===== config.mk =====
export PLATFORM = ihp-sg13g2
export DESIGN_NAME = shift_issue_ctrl
export DESIGN_NICKNAME = d
export VERILOG_FILES = /design/src/rtl/shift_issue_ctrl.sv
export SDC_FILE = /design/constraint.sdc
export NUM_CORES = 1
export LEC_CHECK = 0
export ABC_AREA = 1
export BUFFER_PORTS_ARGS = -buffer_cell sg13g2_buf_2
export CELL_PAD_IN_SITES_DETAIL_PLACEMENT = 1
export CELL_PAD_IN_SITES_GLOBAL_PLACEMENT = 2
export CORE_ASPECT_RATIO = 2
export CORE_UTILIZATION = 40
export CTS_BUF_LIST = sg13g2_buf_2
export DETAILED_ROUTE_END_ITERATION = 10
export GPL_TIMING_DRIVEN = 1
export MAX_ROUTING_LAYER = Metal4
export PLACE_DENSITY = 0.91
export RECOVER_POWER = 25
export SLEW_MARGIN = 20
export SYNTH_ARGS = -nofsm -noshare
export SYNTH_HDL_FRONTEND = slang
export SYNTH_SLANG_ARGS = --single-unit

===== constraint.sdc =====
create_clock -name clk -period 3.1 [get_ports clk]
set_input_delay 0.155 -clock clk [delete_from_list [all_inputs] [get_ports clk]]
set_output_delay 0.155 -clock clk [all_outputs]
set_load 0.02 [all_outputs]

===== src/rtl/shift_issue_ctrl.sv =====
// Command FIFO and iteration controller feeding a 32-bit combinational barrel shifter.
// Optional zero-result flag output enabled by defining SHIFT_CTRL_ZFLAG_EN.
module shift_issue_ctrl #(
  parameter int DEPTH = 4,
  parameter int REPW  = 4
) (
  input  logic            clk,
  input  logic            rst_n,
  input  logic            in_valid,
  output logic            in_ready,
  input  logic [31:0]     in_data,
  input  logic [4:0]      in_amt,
  input  logic            in_dir,
  input  logic [REPW-1:0] in_reps,
  output logic [31:0]     sh_a,
  output logic [4:0]      sh_amt,
  output logic            sh_dir,
  input  logic [31:0]     sh_y,
  output logic            out_valid,
  input  logic            out_ready,
  output logic [31:0]     out_data,
`ifdef SHIFT_CTRL_ZFLAG_EN
  output logic            out_zero,
`endif
  output logic            busy
);

  localparam int AW = $clog2(DEPTH);
  localparam int CW = AW + 1;

  localparam logic [1:0] IDLE  = 2'd0;
  localparam logic [1:0] SHIFT = 2'd1;
  localparam logic [1:0] DONE  = 2'd2;

  logic [31:0]     fifo_data [DEPTH];
  logic [4:0]      fifo_amt  [DEPTH];
  logic            fifo_dir  [DEPTH];
  logic [REPW-1:0] fifo_reps [DEPTH];

  logic [AW-1:0]   wr_ptr;
  logic [AW-1:0]   rd_ptr;
  logic [CW-1:0]   count;
  logic            full;
  logic            empty;
  logic            push;
  logic            pop;

  logic [1:0]      state;
  logic [31:0]     work_data;
  logic [4:0]      work_amt;
  logic            work_dir;
  logic [REPW-1:0] remaining;

  assign full     = (count == CW'(DEPTH));
  assign empty    = (count == '0);
  assign in_ready = !full;
  // A full FIFO refuses the push even when the controller pops on the same edge.
  assign push     = in_valid && !full;
  assign pop      = (state == IDLE) && !empty;

  // NOTE: FIFO storage has no reset; count alone decides which entries are live,
  // so stale contents are never observed and the array can map to plain RAM.
  always_ff @(posedge clk) begin
    if (push) begin
      fifo_data[wr_ptr] <= in_data;
      fifo_amt[wr_ptr]  <= in_amt;
      fifo_dir[wr_ptr]  <= in_dir;
      fifo_reps[wr_ptr] <= in_reps;
    end
  end

  // NOTE: sequential state uses non-blocking assignments so every register
  // samples pre-edge values regardless of statement order.
  always_ff @(posedge clk or negedge rst_n) begin
    if (!rst_n) begin
      wr_ptr <= '0;
      rd_ptr <= '0;
      count  <= '0;
    end else begin
      if (push) wr_ptr <= wr_ptr + 1'b1;
      if (pop)  rd_ptr <= rd_ptr + 1'b1;
      case ({push, pop})
        2'b10:   count <= count + 1'b1;
        2'b01:   count <= count - 1'b1;
        default: count <= count;
      endcase
    end
  end

  always_ff @(posedge clk or negedge rst_n) begin
    if (!rst_n) begin
      state     <= IDLE;
      work_data <= '0;
      work_amt  <= '0;
      work_dir  <= 1'b0;
      remaining <= '0;
`ifdef SHIFT_CTRL_ZFLAG_EN
      out_zero  <= 1'b0;
`endif
    end else begin
      case (state)
        IDLE: begin
          if (!empty) begin
            work_data <= fifo_data[rd_ptr];
            work_amt  <= fifo_amt[rd_ptr];
            work_dir  <= fifo_dir[rd_ptr];
            remaining <= fifo_reps[rd_ptr];
            state     <= (fifo_reps[rd_ptr] == '0) ? DONE : SHIFT;
`ifdef SHIFT_CTRL_ZFLAG_EN
            out_zero  <= (fifo_data[rd_ptr] == '0);
`endif
          end
        end
        SHIFT: begin
          work_data <= sh_y;
          remaining <= remaining - 1'b1;
          if (remaining == REPW'(1)) state <= DONE;
`ifdef SHIFT_CTRL_ZFLAG_EN
          out_zero  <= (sh_y == '0);
`endif
        end
        DONE: begin
          if (out_ready) state <= IDLE;
        end
        default: state <= IDLE;
      endcase
    end
  end

  assign sh_a      = work_data;
  assign sh_amt    = work_amt;
  assign sh_dir    = work_dir;
  assign out_valid = (state == DONE);
  assign out_data  = work_data;
  assign busy      = (state != IDLE) || !empty;

endmodule


* Word-level counts from Yosys, hierarchy flattened
Memories as Yosys holds them, arrays and structs flattened. A register that Yosys moved wholly into a read port is not among the register bits.
Cells that the tools add are included.
** Word-level totals
- Register bits :: 45
- Bits in writable memories :: 168
- Input bits :: 78
- Output and inout bits :: 73
- Word-level logic and storage cells :: 53
- Memories kept :: 4
** Operators by class
- Add/subtract/negate cells :: 5
- Equality and inequality tests :: 9
- Muxes and demuxes :: 12
- Bitwise operators :: 1
- Reduce and logical (&&, ||, !) cells :: 16
** Memory list
- fifo_data :: depth 4, width 32, rd ports 1, clocked after Yosys merged registers in 0, wr ports 1, line 35 : logic [31:0] fifo_data [DEPTH];
- fifo_amt :: depth 4, width 5, rd ports 1, clocked after Yosys merged registers in 1, wr ports 1, line 36 : logic [4:0] fifo_amt [DEPTH];
- fifo_reps :: depth 4, width 4, rd ports 1, clocked after Yosys merged registers in 0, wr ports 1, line 38 : logic [REPW-1:0] fifo_reps [DEPTH];
- fifo_dir :: depth 4, width 1, rd ports 1, clocked after Yosys merged registers in 1, wr ports 1, line 37 : logic fifo_dir [DEPTH];
** Operators by type and width (number)
- case mux 32 bit (2 select lines) :: 1
- 2-to-1 mux 32 bit :: 1
- 2-to-1 mux 2 bit :: 4
- case mux 4 bit (2 select lines) :: 1
- case mux 2 bit (3 select lines) :: 1
- case mux 3 bit (2 select lines) :: 1
- nonzero test 2 bit :: 3
- adder 2 x 1 -> 2 bit, second input constant :: 2
- == test 2 x 1 -> 1 bit, second input constant :: 2
- == test 2 bit, second input constant :: 2
- == test 4 x 1 -> 1 bit, second input constant :: 1
- zero test 1 bit :: 4
- zero test 4 bit :: 1
- 2-to-1 mux 4 bit :: 1
- inequality test 2 bit, second input constant :: 2
- AND reduction 2 bit :: 2
- subtractor 4 x 1 -> 4 bit, second input constant :: 1
- adder 3 x 1 -> 3 bit, second input constant :: 1
- == test 3 bit, second input constant :: 1
- zero test 3 bit :: 1
- AND reduction 3 bit :: 1
- subtractor 3 x 1 -> 3 bit, second input constant :: 1
- logical AND 1 bit :: 2
- zero test 2 bit :: 1
- other kinds (4) :: 5

* Longest topological paths before layout
Gate-level depths: netlist of run 1.
- Word-level depth :: 5
- Mapped depth :: 11

* Worst setup path after synthesis of run 1
No wires, ideal clock.
- Path type :: register to register
- Start :: register count[0]
- End :: memory fifo_amt[1][2]
- Setup time :: 126 ps
- Arrival time :: 895 ps
- Path slack :: 2079 ps
- Cell stages (with the launch flop) :: 10
- Path buffers :: 3
- Clock period less this slack :: 1021 ps
- Cells stage by stage :: dfrbpq_1 nor2_2 nand2_2 nand2_2 inv_4 nand3_1 buf_8 buf_16 buf_16 o21ai_1
** On the way
- Longest elaborated chain between the ends :: 5
** RTL lines
- start: declaration :: line 42 : logic [CW-1:0] count;
- start signal: assignment :: line 83 : 2'b10: count <= count + 1'b1;
- start signal: assignment :: line 84 : 2'b01: count <= count - 1'b1;
- start signal: assignment :: line 85 : default: count <= count;
- == test 3 bit :: line 54 : assign full = (count == CW'(DEPTH));
- zero test 1 bit
- via in_ready :: line 10 : output logic in_ready,
- logical AND 1 bit :: line 58 : assign push = in_valid && !full;
- 2-to-1 mux 1 bit :: line 64 : if (push) begin
- 2-to-1 mux 1 bit (not written as such) :: line 66 : fifo_amt[wr_ptr] <= in_amt;
- end: declaration :: line 36
The timed path passes the listed nets, and every way through them passes these cells.

* Worst setup path in the final report of run 1
- Start :: register count[0]
- End :: memory fifo_data[3][9]
** On the way
- Longest elaborated chain between the ends :: 5
** RTL lines
- == test 3 bit :: line 54
- zero test 1 bit :: line 58
- logical AND 1 bit :: line 58
- 2-to-1 mux 1 bit :: line 64
- 2-to-1 mux 1 bit (not written as such) :: line 65 : fifo_data[wr_ptr] <= in_data;
- end: declaration :: line 35
Every way passes these cells.

==> results of run 1 <==
## worst min-delay path, cell delays in order
cell	delay [ps]
dlygate4sd3_1	340
buf_2	70
nand2b_1	80
nand2_1	50
## cells by family after synthesis
group / synth area share, %
simple gates: 15.5
mux: 0.649
buf+inv: 11.3
other cells: 0.0371
flops: 54.9
compound gates: 17.4
xor+xnor: 0.297
## cell usage in the layout (no fill, tap or decap), types with 8 or more instances in the layout
cell type / count
nor2_1: 52
a21oi_1: 77
buf_2: 154
inv_1: 80
a22oi_1: 33
dfrbpq_1: 219
nand2_2: 62
tiehi: 168
nor2b_1: 8
dlygate4sd3_1: 77
buf_1: 172
o21ai_1: 259
nand2_1: 245
## Yosys cell counts
| cell | number |
|---|---|
| inv_1 | 62 |
| nor2b_1 | 8 |
| buf_16 | 15 |
| buf_2 | 24 |
| nor2_2 | 3 |
| tiehi | 1 |
| nand2b_1 | 2 |
| xor2_1 | 1 |
| nand4_1 | 1 |
| nand3_1 | 7 |
| inv_4 | 3 |
| and2_1 | 1 |
| xnor2_1 | 3 |
| a21oi_2 | 1 |
| o21ai_1 | 259 |
| nand2_2 | 62 |
| buf_1 | 42 |
| inv_2 | 1 |
| dfrbpq_1 | 219 |
| mux2_1 | 7 |
| a22oi_1 | 33 |
| buf_4 | 20 |
| nand2_1 | 245 |
| nor2_1 | 50 |
| a21oi_1 | 76 |
| buf_8 | 14 |
## flip-flops by register name, summed over array words and instances (netlist names)
name	flops
fifo_data	128
out_data	32
fifo_amt	20
fifo_reps	16
sh_amt	5
fifo_dir	4
remaining	4
count	3
rd_ptr	2
state	2
wr_ptr	2
sh_dir	1
## metrics by stage
| step | utilization [%] | cell area [µm²] | power [mW] | instances |
|---|---|---|---|---|
| 6_report | 47.5 | 22900 | 10.9 | 1635 |
| 5_1_grt | 47.5 | 22900 | 11.6 | 1635 |
| 4_1_cts | 47.7 | 23100 | 11.0 | 1635 |
| 3_5_place_dp | 43.8 | 21200 | 9.90 | 1481 |
| 3_3_place_gp | 43.8 | 21200 | 9.72 | 1481 |
| 2_1_floorplan | - | 20800 | 8.96 | 1327 |
## area by class of cell
class	instances	share of cell area, %
multi-input cells	759	28.8
clock inverters	20	0.490
clock buffers	57	2.25
tie cells	168	5.31
repair buffers	346	14.8
flip-flops and latches	219	46.8
inverters	66	1.64
## metal layers
| layer | GRT usage, % | up-vias |
|---|---|---|
| Metal5 | - | - |
| Metal4 | 0.228 | 0 |
| Metal3 | 11.4 | 134 |
| Metal2 | 23.5 | 4065 |
| Metal1 | - | 4715 |
## worst max path at each step
stage | start | slack, ps | end | depth (start not counted)
after CTS | rd_ptr[0] | 1320 | out_data[16] | 10
after detailed placement | rd_ptr[0] | 1350 | out_data[16] | 10
final | count[0] | 1290 | fifo_data[3][9] | 11
after floorplan | count[0] | 2080 | fifo_amt[1][2] | 9
after global routing | rd_ptr[0] | 1100 | out_data[16] | 10
after global placement | rd_ptr[0] | 1410 | out_data[18] | 10
## power by group through the flow
| stage | logic (mW) | registers (mW) | clock network [mW] |
|---|---|---|---|
| after floorplan | 2.75 | 6.21 | 0 |
| after global placement | 3.47 | 6.25 | 0 |
| after detailed placement | 3.62 | 6.28 | 0 |
| after CTS | 3.69 | 6.22 | 1.09 |
| after global routing | 4.07 | 6.30 | 1.22 |
| final | 3.59 | 6.20 | 1.08 |
==> out/results.ini, run 1 <==
[clock_tree]
insertion_delay_ps=480
postCtsHoldBufs=77
h-tree-depth=3
clock_sinks=219
path_clk_slew_ps=60
numCtsBuffers=56
root_buffer=buf_2
cts_resized=0
cts.path.max_buffers=3
post-cts-setup-buffer-count=0
cts_tree=done

[synth]
ys_seq_elements=219
ys_seq_area_share_pct=54.9
syn_inst=1160
syn_avg_cell_area_um2=16.9
ys_warn_count=1
synth.area.top_cells=dfrbpq_1, o21ai_1, nand2_1, a21oi_1, buf_16
synth_cell_types=26
synth.largest_area_cell=dfrbpq_1
syn_area_mm2=0.0196
synth_top_area_share_pct=54.9

[sta]
hold_viol_final=0
slew_viol_final=0
finalClockSkew_ps=27.3
fin_crit_ps=1810
rsz0062_at_grt=false
post-route-period-util_pct=58.5
fmax_ghz=0.551
timing.hold.ws_ps=253
drv_fanout=0
fin_setup_tns_ps=0
worstMarginPinSlew_ps=393
relSlewSlack_pct=84.3
setup_slack_ps=1290
final-setup-viol-count=0

[critical_path]
max_stage_delay_ps=230
crit_top_cell=buf_1
cp_top_family=buffers and inverters
path_cells=nor2_1 > nand2_2 > nand2_2 > inv_4 > nand3_1 > buf_1 > buf_1 > buf_1 > buf_1 > nand2_1 > o21ai_1
end_kind=flip-flop
worstReg2RegStart=count[0]
path_class=flip-flop to flip-flop
cp_max_fo=8
r2r_cells=11
required_ps=3430
reg2reg_to=fifo_data[3][9]
path_buf_inv=5
critPathSlowestCell=buf_1
arrival_ps=2140
critPathLaunchType=flip-flop
reg2reg_setup_slack_ps=1290

[power]
clkPwrFrac_pct=9.9
cellLeakagePower_nw=1540
pwr-share-comb_pct=33.0
cellInternalPower_mw=7.31
swShare_pct=32.7
switchingPower_mw=3.55
seqPwrFrac_pct=57.1
vdd_ir_drop_max_uv=10000
power.density_mw_per_mm2=473

[die]
tap-cell-count=0
die_w_um=191
dieArea_mm2=0.0665
start_util_pct=40.4
rows=82
core-area_mm2=0.0484
ios=151
die_y_um=348

[worst_hold_path]
min_path_cells=4
hp-start=out_ready
min-delay-path-class=input pin to flip-flop
worstHoldEndpoint=state[1]

[job]
maxCapViolations=0

[global_route]
grt_pass1_wl_um=65800
grt.total_usage_pct=11.7
grt_pass1_vias=9565
antenna_found_initial=0
grt-ovfl-total=0
grt_max_degree=9

[drt]
ant_nets=0
route.final.wire_length_um=42400
dr.first_iter.drc_count=342
wl_metal4_um=1250
wl_metal2_um=24900
via_per_inst=5.45
vias=8914
dr_wl_metal3_um=16200
route.detailed.drc=0
dr.pass1.iters=4
wl_per_cell_um=25.9
highest_layer=Metal4

[final_layout]
multi_input_area_mm2=0.00661
antenna_cells=0
regArea_mm2=0.0107
drive_gt1_share_pct=13.6
synthToLayoutAreaGrowth_pct=17.3
layout.nets=1694
fill_cells=3438

[placement]
dpl.hpwl_um=32400
routabilityCongestion=0.692
port_buffers=150
pre_cts_ws_ps=1350

[run_status]
outcome=finished, final reports clean

Note: power is estimated with default switching activity, not from simulation.
==> run 2: changes to the inputs <==
--- a/config.mk
+++ b/config.mk
@@ -5,7 +5,7 @@
 export SDC_FILE = /design/constraint.sdc
 export NUM_CORES = 1
 export LEC_CHECK = 0
-export ABC_AREA = 1
+export ABC_AREA = 0
 export BUFFER_PORTS_ARGS = -buffer_cell sg13g2_buf_2
 export CELL_PAD_IN_SITES_DETAIL_PLACEMENT = 1
 export CELL_PAD_IN_SITES_GLOBAL_PLACEMENT = 2
@@ -15,7 +15,7 @@
 export DETAILED_ROUTE_END_ITERATION = 10
 export GPL_TIMING_DRIVEN = 1
 export MAX_ROUTING_LAYER = Metal4
-export PLACE_DENSITY = 0.91
+export PLACE_DENSITY = 0.84
 export RECOVER_POWER = 25
 export SLEW_MARGIN = 20
 export SYNTH_ARGS = -nofsm -noshare
==> constraint.sdc (replaced) <==
create_clock -name clk -period 1.79 [get_ports clk]
set_input_delay 0.0895 -clock clk [delete_from_list [all_inputs] [get_ports clk]]
set_output_delay 0.0895 -clock clk [all_outputs]
set_load 0.02 [all_outputs]
==> out/results.ini, run 2 <==
[sta]
worstMarginPinSlew_ps=395  ; was 393 ps
drv_fanout=0  ; unchanged
fin_setup_tns_ps=0  ; unchanged
finalClockSkew_ps=34.0  ; was 27.3 ps
hold_viol_final=0  ; unchanged
rsz0062_at_grt=false  ; unchanged
fmax_ghz=0.675  ; was 0.551 GHz
fin_crit_ps=1480  ; was 1810 ps
slew_viol_final=0  ; unchanged
final-setup-viol-count=0  ; unchanged
relSlewSlack_pct=84.3  ; about the same
post-route-period-util_pct=82.7  ; was 58.5%

[clock_tree]
insertion_delay_ps=450  ; was 480 ps
path_clk_slew_ps=70  ; was 60 ps
clock_sinks=219  ; unchanged
h-tree-depth=3  ; unchanged
root_buffer=buf_2  ; unchanged
cts_resized=0  ; unchanged
numCtsBuffers=56  ; unchanged
cts_tree=done  ; unchanged
cts.path.max_buffers=3  ; unchanged

[final_layout]
fin_cells=1184  ; was 1635
utilization_pct=49.4  ; was 47.5%
regMostFlops=fifo_data  ; unchanged
regArea_mm2=0.0107  ; unchanged
layout.nets=1237  ; was 1694
largest_reg_flops=128  ; unchanged
antenna_cells=0  ; unchanged
final_common_cell=dfrbpq_1  ; was o21ai_1
layout_common_cells=dfrbpq_1, buf_2, mux2_1, tiehi, buf_1  ; was o21ai_1, nand2_1, dfrbpq_1, buf_1, tiehi
fill_cells=2814  ; was 3438
multi_input_area_mm2=0.00647  ; was 0.00661 mm²
drive_gt1_share_pct=17.4  ; was 13.6%
synthToLayoutAreaGrowth_pct=21.5  ; was 17.3%

[drt]
wl_metal2_um=21200  ; was 24900 µm
route.detailed.drc=0  ; unchanged
vias=6403  ; was 8914
dr.first_iter.drc_count=206  ; was 342
via_per_inst=5.41  ; was 5.45
wl_metal4_um=505  ; was 1250 µm
dr.pass1.iters=4  ; unchanged
ant_nets=0  ; unchanged
route.final.wire_length_um=35700  ; was 42400 µm
wl_per_cell_um=30.2  ; was 25.9 µm
dr_wl_metal3_um=14000  ; was 16200 µm

[die]
core-area_mm2=0.0452  ; was 0.0484 mm²
rows=79  ; was 82
tap-cell-count=0  ; unchanged
ios=151  ; unchanged
die_w_um=186  ; was 191 µm
dieArea_mm2=0.0630  ; was 0.0665 mm²
die_y_um=338  ; was 348 µm
start_util_pct=40.7  ; was 40.4%

[power]
switchingPower_mw=4.88  ; was 3.55 mW
clkPwrFrac_pct=9.9  ; about the same
pwr-share-comb_pct=32.6  ; was 33.0%
vdd_ir_drop_max_uv=7790  ; was 10000 µV
power.density_mw_per_mm2=855  ; was 473 mW/mm²
swShare_pct=25.6  ; was 32.7%
cellInternalPower_mw=14.2  ; was 7.31 mW
cellLeakagePower_nw=1480  ; was 1540 nW
seqPwrFrac_pct=57.5  ; was 57.1%

[placement]
port_buffers=150  ; unchanged
routabilityCongestion=0.628  ; was 0.692
dpl.hpwl_um=27300  ; was 32400 µm
numPlacedInstances=1024  ; was 1481

[global_route]
grt-ovfl-total=0  ; unchanged
antenna_found_initial=0  ; unchanged
grt_max_degree=9  ; unchanged
grt.total_usage_pct=10.4  ; was 11.7%
grt_pass1_vias=7255  ; was 9565
grt_pass1_wl_um=54400  ; was 65800 µm

[critical_path]
required_ps=2090  ; was 3430 ps
path_cells=nor2_1 > nor2b_2 > buf_1 > nand2_1 > xnor2_1  ; was nor2_1 > nand2_2 > nand2_2 > inv_4 > nand3_1 > buf_1 > buf_1 > buf_1 > buf_1 > nand2_1 > o21ai_1
end_kind=flip-flop  ; unchanged
path_class=flip-flop to flip-flop  ; unchanged
reg2reg_setup_slack_ps=310  ; was 1290 ps
critPathSlowestCell=buf_1  ; unchanged
cp_max_fo=8  ; unchanged
arrival_ps=1780  ; was 2140 ps
critPathLaunchType=flip-flop  ; unchanged
max_stage_delay_ps=340  ; was 230 ps

[synth]
synth_ff_type=dfrbpq_1  ; unchanged
syn_inst=711  ; was 1160
synth_top_area_share_pct=58.4  ; was 54.9%
synth_commonest_cells=dfrbpq_1, mux2_1, a21oi_1  ; was o21ai_1, nand2_1, dfrbpq_1
ys_seq_elements=219  ; unchanged
synth_cell_types=35  ; was 26
synth.largest_area_cell=dfrbpq_1  ; unchanged
syn_area_mm2=0.0184  ; was 0.0196 mm²
syn_avg_cell_area_um2=25.8  ; was 16.9 µm²
ys_seq_area_share_pct=58.4  ; was 54.9%
synth.area.top_cells=dfrbpq_1, mux2_1, mux4_1, a21oi_1, buf_1  ; was dfrbpq_1, o21ai_1, nand2_1, a21oi_1, buf_16
yosysMostFrequentCell=dfrbpq_1  ; was o21ai_1
ys_warn_count=1  ; unchanged

[job]
maxCapViolations=0  ; unchanged

[run_status]
outcome=finished, final reports clean  ; unchanged

[worst_hold_path]
min-delay-path-class=input pin to flip-flop  ; unchanged

run 2: what timing repair did:
item | CTS | global route
setup buffers | 0 | 0
hold buffers | 77 | 0
hold endpoints to repair | 206 | 0
run 2: power by group through the flow:
stage	Clock (mW)	Sequential [mW]	Combinational, mW
after floorplan	0	11.0	4.84
after global placement	0	11.1	6.13
after detailed placement	0	11.1	6.23
after CTS	1.92	11.0	6.39
after global routing	2.15	11.2	6.74
final	1.89	11.0	6.21
run 2: cell type report:
cell class / count / area share [%]
Clock inverter: 26 / 0.700
Multi-Input combinational cell: 405 / 29.0
Tie cell: 168 / 5.47
Timing Repair Buffer: 305 / 14.3
Inverter: 4 / 0.106
Clock buffer: 57 / 2.32
Sequential cell: 219 / 48.1
run 2: per-stage QoR:
stage	cell area, µm²	worst slack, ps	power (mW)	hold slack, ps
after floorplan	19600	684	15.8	187
after global placement	20400	363	17.2	290
after detailed placement	20400	375	17.4	304
after CTS	22400	367	19.3	215
after global routing	22300	196	20.1	156
final	22300	310	19.1	237
run 2: cells by family (layout without fill, tap and decap cells):
group	Yosys count	after routing	share of synthesized area [%]
flops	219	219	58.4
compound gates	81	81	4.09
simple gates	101	101	4.70
buf+inv	86	392	6.24
mux	216	216	25.9
xor+xnor	7	7	0.553
other cells	1	168	0.0395
run 2: worst paths after layout:
check | cells past startpoint | end | start
worst min-delay path | 3 | fifo_data[0][21] | in_data[21]
worst min register to register | 2 | remaining[2] | remaining[2]
max in group asynchronous | 4 | out_data[12] | rst_n
min in group asynchronous | 2 | sh_amt[3] | rst_n
worst max-delay path | 5 | rd_ptr[1] | state[0]
worst max register to register | 5 | rd_ptr[1] | state[0]
run 2: routing by layer:
metal	track usage (%)	part of all wire (%)	vias to the layer above
Metal1	-	-	3472
Metal2	20.5	59	2898
Metal3	10.5	39	33
Metal4	0.125	1.4	0
Metal5	-	0	-
run 2: critical path, delay by kind of cell (launching register included):
family | cells | cell delay [ps]
simple gates | 3 | 590
buf+inv | 1 | 340
flops | 1 | 290
xor+xnor | 1 | 100
==> run 3: changes to the inputs <==
--- a/config.mk
+++ b/config.mk
@@ -5,17 +5,17 @@
 export SDC_FILE = /design/constraint.sdc
 export NUM_CORES = 1
 export LEC_CHECK = 0
-export ABC_AREA = 0
+export ABC_AREA = 1
 export BUFFER_PORTS_ARGS = -buffer_cell sg13g2_buf_2
 export CELL_PAD_IN_SITES_DETAIL_PLACEMENT = 1
 export CELL_PAD_IN_SITES_GLOBAL_PLACEMENT = 2
 export CORE_ASPECT_RATIO = 2
-export CORE_UTILIZATION = 40
+export CORE_UTILIZATION = 36
 export CTS_BUF_LIST = sg13g2_buf_2
 export DETAILED_ROUTE_END_ITERATION = 10
 export GPL_TIMING_DRIVEN = 1
 export MAX_ROUTING_LAYER = Metal4
-export PLACE_DENSITY = 0.84
+export PLACE_DENSITY = 0.87
 export RECOVER_POWER = 25
 export SLEW_MARGIN = 20
 export SYNTH_ARGS = -nofsm -noshare
==> constraint.sdc (replaced) <==
create_clock -name clk -period 1.25 [get_ports clk]
set_input_delay 0.0625 -clock clk [delete_from_list [all_inputs] [get_ports clk]]
set_output_delay 0.0625 -clock clk [all_outputs]
set_load 0.02 [all_outputs]
==> out/results.ini, run 3 (synthesized netlist as in run 1, its figures left out) <==
[drt]
route.final.wire_length_um=42700  ; was 35700 µm
vias=8953  ; was 6403
route.detailed.drc=0  ; unchanged
ant_nets=0  ; unchanged
dr.pass1.iters=4  ; unchanged
wl_metal2_um=25800  ; was 21200 µm
wl_per_cell_um=25.5  ; was 30.2 µm
wl_metal4_um=746  ; was 505 µm
dr_wl_metal3_um=16200  ; was 14000 µm
via_per_inst=5.34  ; was 5.41
dr.first_iter.drc_count=404  ; was 206

[die]
tap-cell-count=0  ; unchanged
dieArea_mm2=0.0729  ; was 0.0630 mm²
core-area_mm2=0.0534  ; was 0.0452 mm²
start_util_pct=36.6  ; was 40.7%
rows=86  ; was 79
die_y_um=365  ; was 338 µm
ios=151  ; unchanged
die_w_um=200  ; was 186 µm

[critical_path]
required_ps=1610  ; was 2090 ps
reg2reg_setup_slack_ps=80  ; was 310 ps
reg2reg_to=fifo_data[2][4]  ; was rd_ptr[1]
arrival_ps=1530  ; was 1780 ps
end_kind=flip-flop  ; unchanged
setup.worst_path.start=count[1]  ; was state[0]
critPathLaunchType=flip-flop  ; unchanged
cp_max_fo=6  ; was 8
path_class=flip-flop to flip-flop  ; unchanged
r2r_cells=10  ; was 5
worstReg2RegStart=count[1]  ; was state[0]

[worst_hold_path]
min-delay-path-class=input pin to flip-flop  ; unchanged
worstHoldEndpoint=state[1]  ; was fifo_data[0][21]
min_path_cells=4  ; was 3
hp-start=out_ready  ; was in_data[21]

[final_layout]
utilization_pct=44.7  ; was 49.4%
multi_input_area_mm2=0.00663  ; was 0.00647 mm²
synthToLayoutAreaGrowth_pct=22.0  ; was 21.5%
regArea_mm2=0.0107  ; about the same
drive_gt1_share_pct=22.1  ; was 17.4%
fill_cells=3768  ; was 2814
largest_reg_flops=128  ; unchanged
layout_common_cells=o21ai_1, buf_2, nand2_1, dfrbpq_1, tiehi  ; was dfrbpq_1, buf_2, mux2_1, tiehi, buf_1
design_area_mm2=0.0239  ; was 0.0223 mm²
regMostFlops=fifo_data  ; unchanged
layout.nets=1735  ; was 1237
final_common_cell=o21ai_1  ; was dfrbpq_1
antenna_cells=0  ; unchanged

[clock_tree]
numCtsBuffers=57  ; was 56
insertion_delay_ps=490  ; was 450 ps
cts_tree=done  ; unchanged
clock_sinks=219  ; unchanged
path_clk_slew_ps=70  ; about the same
h-tree-depth=3  ; unchanged
cts.path.max_buffers=3  ; unchanged
root_buffer=buf_2  ; unchanged

[placement]
port_buffers=150  ; unchanged
dpl.hpwl_um=32900  ; was 27300 µm
postPlaceCellArea_mm2=0.0218  ; was 0.0204 mm²
routabilityCongestion=0.703  ; was 0.628
pre_cts_ws_ps=26.8  ; was 375 ps

[global_route]
gr-usage-metal4_pct=0.101  ; was 0.125%
grt_max_degree=9  ; unchanged
grt_use_metal2_pct=21.4  ; was 20.5%
gr-max-usage-layer=Metal2  ; unchanged
grt_pass1_vias=9589  ; was 7255
grt.total_usage_pct=10.7  ; was 10.4%
metal3_usage_pct=10.6  ; was 10.5%
grt-ovfl-total=0  ; unchanged
grt_pass1_wl_um=65600  ; was 54400 µm
antenna_found_initial=0  ; unchanged

[run_status]
outcome=finished, final reports clean  ; unchanged

[power]
cellLeakagePower_nw=1820  ; was 1480 nW
vdd_ir_drop_max_uv=24100  ; was 7790 µV
power.total_mw=28.0  ; was 19.1 mW
power.density_mw_per_mm2=1180  ; was 855 mW/mm²

[job]
maxCapViolations=0  ; unchanged

[sta]
drv_fanout=0  ; unchanged
slew_viol_final=0  ; unchanged
fmax_ghz=0.857  ; was 0.675 GHz
final-setup-viol-count=0  ; unchanged
fin_crit_ps=1170  ; was 1480 ps
relSlewSlack_pct=87.0  ; was 84.3%
finalClockSkew_ps=38.4  ; was 34.0 ps
post-route-period-util_pct=93.4  ; was 82.7%
setup_slack_ps=82.7  ; was 310 ps
rsz0062_at_grt=true  ; was false
hold_viol_final=0  ; unchanged
worstMarginPinSlew_ps=326  ; was 395 ps

run 3: area by class of cell:
type	count	area share (%)
clock buffers	57	2.17
clock inverters	21	0.532
inverters	66	1.60
multi-input cells	759	27.8
flip-flops and latches	219	45.0
tie cells	168	5.11
repair buffers	386	17.8
run 3: power by group:
| part | internal (mW) | switching, mW | total [mW] |
|---|---|---|---|
| Combinational | 4.09 | 5.93 | 10.0 |
| Sequential | 14.0 | 1.28 | 15.3 |
| Clock | 0.956 | 1.75 | 2.71 |
| Total | 19.1 | 8.96 | 28.0 |
run 3: through the flow:
stage | hold WS, ps | setup TNS, ps | instances
3_3_place_gp | 277 | 0 | 1511
4_1_cts | 121 | 0 | 1666
2_1_floorplan | 160 | 0 | 1327
3_5_place_dp | 282 | 0 | 1511
6_report | 148 | 0 | 1676
5_1_grt | 82.0 | -50.2 | 1676
run 3: metal layers:
layer   vias to the layer above  share of wire (%)
Metal4                        0                1.7
Metal2                     4021                 60
Metal3                      124                 38
Metal1                     4808                  -
Metal5                        -                  0
run 3: critical path, stage by stage, from the launching register on:
cell	delay, ps
dfrbpq_2	210
nor2_2	90
nand2_2	70
nand2_2	60
inv_4	40
nand3_1	40
buf_4	100
buf_4	120
buf_1	160
nand2_1	90
o21ai_1	50
run 3: repair_timing:
item | CTS | global route
endpoints found under the hold margin | 214 | 0
pin swaps | 0 | 3
setup endpoints to repair | 3 | 159
setup buffers | 0 | 10
resized for setup | 1 | 31
hold buffers | 77 | 0
run 3: how the worst max path moves through the flow:
stage                       endpoint  slack, ps  depth (start not counted)
floorplan             fifo_amt[1][2]        230                          9
global placement     fifo_data[3][9]         80                         10
detailed placement  fifo_data[0][31]         30                          8
CTS                   fifo_amt[3][0]          6                          9
global route                    busy        -30                          5
finish               fifo_data[2][4]         80                         10
